<file path="src/rtl/main_fsm_decoder.sv">
// Multicycle main decoder FSM: fetch/decode/execute/memory/writeback sequencing.
// Optional iterative multiply states are built only when MAIN_FSM_MULT_EN is defined.
module main_fsm_decoder #(
   parameter int MUL_CYCLES = 4,
   parameter int CNT_W      = 8
) (
   input  logic       clk,
   input  logic       reset_n,
   input  logic [1:0] op,
   input  logic [5:0] funct,
   input  logic [3:0] instr74,
   input  logic       mem_ready,
   output logic       mem_req,
   output logic       mem_w,
   output logic       adr_src,
   output logic       ir_w,
   output logic       pc_w,
   output logic       branch,
   output logic [1:0] alu_src_a,
   output logic [1:0] alu_src_b,
   output logic [1:0] result_src,
   output logic [1:0] imm_src,
   output logic [1:0] reg_src,
   output logic       alu_op,
   output logic       reg_w3,
   output logic       reg_w1,
   output logic       post_idx,
   output logic       mul_busy,
   output logic       illegal,
   output logic [3:0] state_dbg
);

   typedef enum logic [3:0] {
      S_RST, S_FETCH, S_DECODE, S_EXR, S_EXI, S_ALUWB, S_MADR,
      S_MRD, S_MWB, S_MWR, S_BR, S_BXEX, S_MUL, S_MULWB
   } state_t;

   state_t state;

   logic is_bx, is_mul_enc, mul_ok, is_dp, is_mem, is_br, dec_illegal;
   logic is_load, is_link, post, base_wb;

   // Instruction class, from IR fields that are stable from DECODE onward.
   assign is_bx      = (op == 2'b00) && (funct == 6'b010010) && (instr74 == 4'b0001);
   assign is_mul_enc = (op == 2'b00) && (funct[5:4] == 2'b00) && (instr74 == 4'b1001);
   assign is_dp      = (op == 2'b00) && !is_bx && !is_mul_enc;
   assign is_mem     = (op == 2'b01);
   assign is_br      = (op == 2'b10) && funct[5];
   assign is_load    = funct[0];
   assign is_link    = funct[4];
   assign post       = ~funct[4];
   assign base_wb    = ~funct[4] | funct[1];
`ifdef MAIN_FSM_MULT_EN
   assign mul_ok     = is_mul_enc;
`else
   assign mul_ok     = 1'b0;
`endif
   assign dec_illegal = !(is_bx | mul_ok | is_dp | is_mem | is_br);
   assign state_dbg   = state;

`ifdef MAIN_FSM_MULT_EN
   logic [CNT_W-1:0] cnt;
`endif

   always_ff @(posedge clk or negedge reset_n) begin
      if (!reset_n) begin
         state <= S_RST;
`ifdef MAIN_FSM_MULT_EN
         cnt   <= '0;
`endif
      end else begin
         case (state)
            S_RST:    state <= S_FETCH;
            S_FETCH:  if (mem_ready) state <= S_DECODE;
            S_DECODE: begin
               if (is_bx)        state <= S_BXEX;
`ifdef MAIN_FSM_MULT_EN
               else if (mul_ok) begin
                  state <= S_MUL;
                  cnt   <= CNT_W'(MUL_CYCLES - 1);
               end
`endif
               else if (is_dp)   state <= funct[5] ? S_EXI : S_EXR;
               else if (is_mem)  state <= S_MADR;
               else if (is_br)   state <= S_BR;
               else              state <= S_FETCH;
            end
            S_EXR, S_EXI: state <= S_ALUWB;
            S_MADR:   state <= is_load ? S_MRD : S_MWR;
            S_MRD:    if (mem_ready) state <= S_MWB;
            S_MWR:    if (mem_ready) state <= S_FETCH;
`ifdef MAIN_FSM_MULT_EN
            S_MUL: begin
               if (cnt == '0) state <= S_MULWB;
               else           cnt   <= cnt - 1'b1;
            end
            S_MULWB:  state <= S_FETCH;
`endif
            S_ALUWB, S_MWB, S_BR, S_BXEX: state <= S_FETCH;
            default:  state <= S_RST;
         endcase
      end
   end

   always_comb begin
      mem_req = 1'b0; mem_w = 1'b0; adr_src = 1'b0; ir_w = 1'b0; pc_w = 1'b0;
      branch = 1'b0; alu_src_a = 2'b00; alu_src_b = 2'b00; result_src = 2'b00;
      imm_src = 2'b00; reg_src = 2'b00; alu_op = 1'b0; reg_w3 = 1'b0;
      reg_w1 = 1'b0; post_idx = 1'b0; mul_busy = 1'b0; illegal = 1'b0;
      case (state)
         S_FETCH: begin
            mem_req = 1'b1; alu_src_a = 2'b01; alu_src_b = 2'b10; result_src = 2'b10;
            ir_w = mem_ready; pc_w = mem_ready;
         end
         S_DECODE: begin
            alu_src_a = 2'b01; alu_src_b = 2'b10; illegal = dec_illegal;
            if (is_mem) begin
               imm_src = 2'b01; reg_src = is_load ? 2'b00 : 2'b10;
            end else if (is_br) begin
               imm_src = 2'b10; reg_src = is_link ? 2'b11 : 2'b01;
            end
         end
         S_EXR: alu_op = 1'b1;
         S_EXI: begin
            alu_src_b = 2'b01; alu_op = 1'b1;
         end
         S_ALUWB: reg_w3 = 1'b1;
         S_MADR: begin
            alu_src_b = funct[5] ? 2'b00 : 2'b01; imm_src = 2'b01; post_idx = post;
         end
         S_MRD: begin
            mem_req = 1'b1; adr_src = 1'b1; post_idx = post;
         end
         S_MWB: begin
            result_src = 2'b01; reg_w3 = 1'b1; reg_w1 = base_wb;
         end
         S_MWR: begin
            mem_req = 1'b1; mem_w = 1'b1; adr_src = 1'b1; post_idx = post;
            reg_w1 = base_wb & mem_ready;
         end
         S_BR: begin
            branch = 1'b1; imm_src = 2'b10; alu_src_a = 2'b01; alu_src_b = 2'b01;
            reg_w3 = is_link; reg_src = is_link ? 2'b11 : 2'b00;
         end
         S_BXEX: branch = 1'b1;
`ifdef MAIN_FSM_MULT_EN
         S_MUL: mul_busy = 1'b1;
         S_MULWB: begin
            reg_w1 = 1'b1; reg_w3 = funct[3];
         end
`endif
         default: ;
      endcase
   end

endmodule

</file>
<file path="config.mk">
export PLATFORM = ihp-sg13g2
export DESIGN_NAME = main_fsm_decoder
export DESIGN_NICKNAME = d
export VERILOG_FILES = /design/src/rtl/main_fsm_decoder.sv
export SDC_FILE = /design/constraint.sdc
export NUM_CORES = 1
export LEC_CHECK = 0
export BUFFER_PORTS_ARGS = -buffer_cell sg13g2_buf_2
export CAP_MARGIN = 20
export CORE_AREA = 17 17 80 83
export CTS_CLUSTER_DIAMETER = 30
export DETAILED_ROUTE_END_ITERATION = 10
export DIE_AREA = 0 0 97 100
export PLACE_DENSITY_LB_ADDON = 0.2
export SETUP_SLACK_MARGIN = 0.15
export SYNTH_ARGS = -nofsm -noshare
export SYNTH_HDL_FRONTEND = slang
export SYNTH_SLANG_ARGS = --single-unit
export TNS_END_PERCENT = 30
</file>
<file path="constraint.sdc">
create_clock -name clk -period 0.9 [get_ports clk]
set_input_delay 0.18 -clock clk [delete_from_list [all_inputs] [get_ports clk]]
set_output_delay 0.18 -clock clk [all_outputs]
set_load 0.1 [all_outputs]
</file>
==> results of run 1 <==
[through the flow]
step                      TNS, ps  util [%]  setup slack, ps  instances  hold WS, ps
after floorplan            -13750         -             -946        101          277
after global placement      -2000      67.8             -144        189          373
after detailed placement    -2440      67.8             -190        189          378
after CTS                   -4510      74.6             -258        202          238
after global routing        -6520      76.1             -348        206          232
final                       -4920      76.1             -294        206          239
[layout by cell type, fill, tap and decap left out, types with 4 or more instances in the layout]
cell | Yosys | final
buf_8 | 2 | 4
dfrbpq_2 | 0 | 4
nor3_2 | 0 | 4
inv_2 | 0 | 4
buf_1 | 3 | 50
a21oi_2 | 0 | 5
inv_1 | 9 | 5
buf_16 | 0 | 20
nor2b_1 | 7 | 4
nand3_1 | 5 | 5
buf_2 | 2 | 34
buf_4 | 0 | 4
o21ai_1 | 8 | 8
nand2b_1 | 4 | 4
nand2_1 | 5 | 4
nor2_2 | 1 | 8
a21oi_1 | 11 | 6
nor2_1 | 13 | 6
[power breakdown]
part	internal (W)	switching [W]	total [W]
registers	0.000360	0.0000732	0.000433
clock network	0.0000649	0.0000433	0.000108
logic	0.00180	0.00215	0.00396
[worst paths after layout]
path                                    from      endpoint  slack, ps  cells after the start
worst max-delay path            state_dbg[1]          pc_w       -290                      6
worst min-delay path                 reset_n  state_dbg[3]        240                      1
worst max register to register  state_dbg[1]  state_dbg[0]       -270                      9
worst min register to register  state_dbg[2]  state_dbg[3]        470                      3
max in group asynchronous            reset_n  state_dbg[2]        640                      1
min in group clk                    funct[5]  state_dbg[2]        360                      4
[cells in the mapped netlist, types with 2 or more instances]
cell type,instances
a22oi_1,2
nor3_1,5
nand2_1,5
o21ai_1,8
nor4_2,3
buf_8,2
nand3_1,5
buf_2,2
nor2b_1,7
a21oi_1,11
inv_1,9
dfrbpq_1,4
or2_1,2
nand2b_1,4
buf_1,3
and2_1,5
a221oi_1,2
nand3b_1,2
nor2_1,13
[per-layer routing]
metal   wire [um]  vias to the layer above
Metal5          0                        -
Metal4        253                        0
Metal3       1680                       41
Metal2       2670                      490
Metal1          -                      553
[logic make-up (layout without fill, tap and decap cells)]
| logic type | after synthesis | in the layout | synth area share (%) |
|---|---|---|---|
| and+or+nand+nor | 54 | 54 | 46.5 |
| DFF | 4 | 4 | 17.8 |
| buffers and inverters | 16 | 121 | 12.4 |
| other | 1 | 2 | 0.659 |
| AOI/OAI and AO/OA | 25 | 25 | 22.7 |
[worst register-to-register path, stage by stage, from the launching register on]
cell and delay (ps):
dfrbpq_2 200, buf_2 90, nand2b_1 110, buf_2 110, nor2_2 80, and2_2 170
buf_1 100, buf_1 70, buf_1 70, a221oi_1 40
[layout make-up]
| cell class | instances | share of cell area [%] |
|---|---|---|
| Inverter | 9 | 1.96 |
| Clock buffer | 3 | 0.948 |
| Sequential cell | 4 | 7.08 |
| Multi-Input combinational cell | 79 | 30.2 |
| Tie cell | 2 | 0.506 |
| Timing Repair Buffer | 109 | 59.4 |
[what timing repair did]
action | in CTS | in global routing
setup buffers | 10 | 4
pin swaps | 10 | 5
endpoints found under the hold margin | 0 | 0
resized for setup | 34 | 7
endpoints found under the setup margin | 28 | 28
gates cloned | 0 | 0
==> flow_summary.ini, run 1 <==
[status]
status = finished, violations left
failed_checks = setup timing

[global_routing]
grt_pass1_wl_um = 7200
grt_use_total_pct = 6.82
overflow = 0
top_usage_layer = Metal2
globalRoutemetal4Util_pct = 0.586
grt_pass1_vias = 1102
metal2_usage_pct = 20.0
grt_max_degree = 9
antenna_found_initial = 0
metal3_usage_pct = 8.58

[sta]
hold_violations = 0
period_needed_ps = 1190
layout_setup_ws_ps = -294
relSlewSlack_pct = 91.1
drv_fanout = 0
fmax_mhz = 837
clock_skew_ps = 1.45
slew_violations = 0
setup_viol = 24
timing.final.crit_share_pct = 133
worst_pin_slew_ps = 224
grt_setup_unrepaired = true

[logic_synthesis]
synth.largest_area_cell = dfrbpq_1
synth_cells = 100
yosysSeqAreaShare_pct = 17.8
netlist_area_mm2 = 0.00110
syn_area_per_cell_um2 = 11.0
synth.distinct_cells = 25
synth-main-ff-cell = dfrbpq_1
synthTopCellsByArea = dfrbpq_1 18%, a21oi_1 9.1%, nor2_1 8.6%
synth_warnings = 1
ys_seq_elements = 4
synth_top_area_share_pct = 17.8

[clocking]
clkLatencyLatePin_ps = 130
root_buffer = buf_2
cts_buffers = 3
clock-sinks = 4
clk_path_buf_depth = 2
hold_buffers = 0
cts_tree = done
htreeDepth = 1
clk_pin_slew_worst_paths_ps = 30

[cells_and_area]
fin_area_mm2 = 0.00287
layout-drive-gt1-share_pct = 48.5
multi_input_area_um2 = 865
nFillCells = 161
area_growth_pct = 161
num_antenna_cells = 0
seq_area_um2 = 203
largest_reg_flops = 4
nets = 223

[pwr]
p_per_area_mw_per_mm2 = 1570
ir_worst_vdd_mv = 8.47
power_w = 0.00450
p_leak_nw = 100

[floorplanning]
fp-row-count = 16
die_w_um = 97
taps = 0
die_h_um = 100
die_area_mm2 = 0.00970
initial_core_util_pct = 29.2
core_mm2 = 0.00377
num_io_pins = 41

[place]
gp_congestion = 0.540
dpl.hpwl_um = 3630
placed_area_mm2 = 0.00256
portBuffers = 38

[job]
maxCapViolations = 0

[critical_path]
arrival_ps = 1010
crit_required_ps = 720
critPathMaxFanout = 5
cp-start-kind = register
cp_num_buf_inv = 3
cpLargestDelayFamily = simple AND/OR/NAND/NOR gates
cpMostUsedCell = buf_2
cpMaxStageDelayCell = dfrbpq_2
crit_type = register to primary output
cp-end-kind = primary output
path_cells = buf_2 > nand2b_1 > buf_2 > nor2_2 > and2_2 > buf_16
critPathMaxStageDelay_ps = 200

[drt]
first_pass_iters = 4
viasPerCell = 5.26
drt_wl_total_um = 4600
ant_nets = 0
vias = 1084
drc = 0
drt-wirelength-per-cell_um = 22.3
drt_iter0_drc = 111

[min_path]
hp-class = input port to asynchronous set/reset pin
Power figures use the tool's default switching activity.
==> run 2: changes to the inputs <==
==> constraint.sdc (replaced) <==
create_clock -name clk -period 1.3 [get_ports clk]
set_input_delay 0.26 -clock clk [delete_from_list [all_inputs] [get_ports clk]]
set_output_delay 0.26 -clock clk [all_outputs]
set_load 0.1 [all_outputs]
==> flow_summary.ini, run 2 (synthesis gave the netlist of run 1 again) <==
[sta]
hold_violations = 0
fin_hold_ws_ps = 325
clock_skew_ps = 0.0785
slew_violations = 0
setup_viol = 0
timing.final.crit_share_pct = 92.6
relSlewSlack_pct = 91.3
grt_setup_unrepaired = true
drv_fanout = 0
fmax_mhz = 831
period_needed_ps = 1200
worst_pin_slew_ps = 218

[drt]
ant_nets = 0
drt-wirelength-per-cell_um = 21.4
first_pass_iters = 4
vias = 897
drt_iter0_drc = 90
viasPerCell = 5.18
drc = 0
drt_wl_total_um = 3700

[clocking]
hold_buffers = 0
clkLatencyLatePin_ps = 130
clk_path_buf_depth = 2
clk_pin_slew_worst_paths_ps = 30
root_buffer = buf_2
htreeDepth = 1
clock-sinks = 4
cts_tree = done
cts_buffers = 3

[floorplanning]
fp-row-count = 16
num_io_pins = 41
die_area_mm2 = 0.00970
taps = 0
initial_core_util_pct = 29.2
die_w_um = 97
core_mm2 = 0.00377
die_h_um = 100

[cells_and_area]
largest_reg_flops = 4
final_util_pct = 58.6
instances_no_fill = 173
layout-drive-gt1-share_pct = 45.7
nets = 190
num_antenna_cells = 0
final_common_cell = buf_1
area_growth_pct = 101
final_cell_mix = 31 x buf_1, 28 x buf_2, 9 x nor2_1

[global_routing]
overflow = 0
grt_max_degree = 8
grt_pass1_vias = 911
grt_pass1_wl_um = 5820
antenna_found_initial = 0
grt_use_total_pct = 5.39

[critical_path]
arrival_ps = 940
crit_required_ps = 1040
r2r_end = state_dbg[3]
cpMaxStageDelayCell = dfrbpq_2
cp-start-kind = register
cp-end-kind = primary output
reg2reg_depth = 9
ff2ff_setup_slack_ps = 200
cp_num_buf_inv = 2
r2r-start = state_dbg[1]
path_cells = buf_1 > nand2b_1 > o21ai_1 > and2_2 > or2_2 > buf_8
critPathMaxStageDelay_ps = 220
critPathMaxFanout = 7
cpLargestDelayFamily = simple AND/OR/NAND/NOR gates
crit_type = register to primary output

[pwr]
ir_worst_vdd_mv = 6.34
p_leak_nw = 122
sw_frac_of_total_pct = 57.0
seqPwrFrac_pct = 12.0
combPwrFrac_pct = 85.2
power_w = 0.00251
clkPwrFrac_pct = 2.8
p_sw_w = 0.00143
p_per_area_mw_per_mm2 = 1140
p_int_w = 0.00108

[status]
status = completed

[place]
portBuffers = 38
dp_cells = 143
gp_congestion = 0.540
dpl.hpwl_um = 2830

[job]
maxCapViolations = 0

[min_path]
hp-class = input port to asynchronous set/reset pin
-- run 2: changes by cell type in the layout (fill, tap and decap cells not counted), sizes merged --
cell	delta
buf	-33
-- run 2: what timing repair did --
action | in CTS | in global routing
endpoints found under the hold margin | 0 | 0
endpoints found under the setup margin | 19 | 23
pin swaps | 6 | 4
setup buffers | 19 | 8
gates cloned | 0 | 0
gates resized for setup | 27 | 7
-- run 2: metal layers --
| layer | global-route usage, % | routed length, um | up-vias |
|---|---|---|---|
| Metal5 | 0 | 0 | - |
| Metal4 | 0 | 90 | 0 |
| Metal3 | 7.18 | 1470 | 18 |
| Metal2 | 15.7 | 2130 | 389 |
| Metal1 | - | - | 490 |
-- run 2: final cells by class --
type	count	area (um^2)
Clock buffer	3	27.2
Fill cell	209	1560
Multi-Input combinational cell	79	842
Timing Repair Buffer	76	1060
Tie cell	2	14.5
Sequential cell	4	203
Inverter	9	63.5
-- run 2: power by group through the flow --
stage	logic [W]	registers, W	clock network (W)
final	0.00214	0.000301	0.0000710
after global routing	0.00224	0.000308	0.0000760
after CTS	0.00200	0.000299	0.0000722
after detailed placement	0.00179	0.000303	0
after global placement	0.00179	0.000303	0
after floorplan	0.00116	0.000452	0
-- run 2: metrics by stage --
stage / setup TNS [ps] / worst slack (ps) / area [um^2]
3_5_place_dp: 0 / 30.3 / 1750
3_3_place_gp: 0 / 48.6 / 1750
6_report: 0 / 96.7 / 2210
5_1_grt: 0 / 37.6 / 2210
2_1_floorplan: -6590 / -626 / 1150
4_1_cts: 0 / 105 / 2090
-- run 2: how the worst max path moves through the flow --
stage                 startpoint            to  slack (ps)  cells after the start
floorplan           state_dbg[1]    reg_src[1]        -630                      5
global placement           op[0]    reg_src[1]          50                      5
detailed placement         op[0]    reg_src[1]          30                      5
CTS                 state_dbg[3]    reg_src[1]         100                      4
global route        state_dbg[0]  alu_src_b[1]          40                      5
finish              state_dbg[3]       mem_req         100                      6
==> run 3: changes to the inputs <==
--- a/config.mk
+++ b/config.mk
@@ -12,6 +12,7 @@
 export DETAILED_ROUTE_END_ITERATION = 10
 export DIE_AREA = 0 0 97 100
 export PLACE_DENSITY_LB_ADDON = 0.2
+export REMOVE_ABC_BUFFERS = 1
 export SETUP_SLACK_MARGIN = 0.15
 export SYNTH_ARGS = -nofsm -noshare
 export SYNTH_HDL_FRONTEND = slang
==> flow_summary.ini, run 3 (synthesis gave the netlist of run 1 again) <==
[clocking]
clkLatencyLatePin_ps = 130
root_buffer = buf_2
clk_path_buf_depth = 2
cts_tree = done
hold_buffers = 0
cts_buffers = 3
clock-sinks = 4
clk_pin_slew_worst_paths_ps = 30
htreeDepth = 1

[cells_and_area]
nets = 193
final_common_cell = buf_1
nFillCells = 205
instances_no_fill = 176
num_antenna_cells = 0
area_growth_pct = 119
layout-drive-gt1-share_pct = 42.0
largest_reg_flops = 4
final_cell_mix = 34 x buf_1, 28 x buf_2, 17 x buf_16
fin_area_mm2 = 0.00242

[critical_path]
cpLargestDelayFamily = buffers and inverters
cpMaxStageDelayCell = dfrbpq_2
r2r_end = state_dbg[1]
arrival_ps = 990
cp-start-kind = register
cpMostUsedCell = buf_1
path_cells = buf_1 > nand3b_1 > buf_2 > buf_1 > a21oi_2 > buf_16
crit_cells = 6
cp_num_buf_inv = 4
critPathMaxFanout = 6
cp-end-kind = primary output
critPathMaxStageDelay_ps = 220
ff2ff_setup_slack_ps = 90
crit_type = register to primary output
crit_required_ps = 1040
reg2reg_depth = 10
r2r-start = state_dbg[2]

[sta]
layout_setup_ws_ps = 45.6
tns_ps = 0
hold_violations = 0
worst_pin_slew_ps = 242
drv_fanout = 0
slew_violations = 0
relSlewSlack_pct = 90.4
grt_setup_unrepaired = true
clock_skew_ps = 1.83
fmax_mhz = 797
timing.final.crit_share_pct = 96.5
period_needed_ps = 1250
setup_viol = 0
fin_hold_ws_ps = 320

[global_routing]
antenna_found_initial = 0
grt_max_degree = 8
grt_pass1_vias = 980
grt_use_total_pct = 5.89
grt_pass1_wl_um = 6240
overflow = 0

[floorplanning]
fp-row-count = 16
die_h_um = 100
num_io_pins = 41
taps = 0
die_area_mm2 = 0.00970
initial_core_util_pct = 29.2
core_mm2 = 0.00377
die_w_um = 97

[drt]
drt-wirelength-per-cell_um = 23.5
drt_iter0_drc = 89
drt_wl_total_um = 4130
ant_nets = 0
drc = 0
first_pass_iters = 4
viasPerCell = 5.51
vias = 969

[pwr]
p_leak_nw = 115
p_per_area_mw_per_mm2 = 1180
ir_worst_vdd_mv = 4.99

[place]
dp_cells = 149
dpl.hpwl_um = 3050
gp_congestion = 0.492
portBuffers = 38
dpl_worst_slack_ps = 36.2
placed_area_mm2 = 0.00211

[job]
maxCapViolations = 0

[min_path]
hp-class = input port to asynchronous set/reset pin

[status]
status = completed
run 3: changes by cell type in the layout (fill, tap and decap cells not counted), sizes merged:
cell	previous run	this run
buf	79	82
run 3: how the worst max path moves through the flow:
| stage | endpoint | startpoint | slack [ps] |
|---|---|---|---|
| 6_report | post_idx | state_dbg[2] | 50 |
| 5_1_grt | post_idx | state_dbg[1] | -20 |
| 4_1_cts | mem_req | state_dbg[1] | 70 |
| 3_5_place_dp | illegal | funct[5] | 40 |
| 3_3_place_gp | reg_src[1] | funct[5] | 50 |
| 2_1_floorplan | reg_src[1] | state_dbg[1] | -1360 |
run 3: routing by layer:
metal	part of all wire, %	vias up	track usage, %	wire length [um]
Metal4	4.3	0	0.160	179
Metal3	41	44	8.43	1690
Metal1	-	492	-	-
Metal2	55	433	16.2	2260
Metal5	0	-	0	0
run 3: stage by stage:
step,utilization [%],power (W)
global placement,55.9,0.00251
finish,64.0,0.00285
floorplan,-,0.00149
detailed placement,55.9,0.00252
CTS,62.0,0.00277
global route,64.0,0.00297
run 3: where the power goes:
part           internal, W  switching, W   total, W
combinational      0.00106       0.00142    0.00248
clock            0.0000449     0.0000286  0.0000736
sequential        0.000249     0.0000523   0.000301
total              0.00135       0.00150    0.00285
run 3: timing repair:
| item | 4_1_cts | 5_1_grt |
|---|---|---|
| endpoints found under the setup margin | 21 | 23 |
| cloned | 0 | 0 |
| resized for setup | 21 | 7 |
| setup buffers | 17 | 7 |
| pin swaps | 7 | 9 |
| hold endpoints to repair | 0 | 0 |
run 3: final cells by class:
| cell class | count | area [um^2] | share of cell area (%) |
|---|---|---|---|
| Clock buffer | 3 | 27.2 | 1.13 |
| Inverter | 9 | 52.6 | 2.18 |
| Timing Repair Buffer | 79 | 1300 | 53.7 |
| Sequential cell | 4 | 203 | 8.41 |
| Tie cell | 2 | 14.5 | 0.601 |
| Multi-Input combinational cell | 79 | 822 | 34.0 |
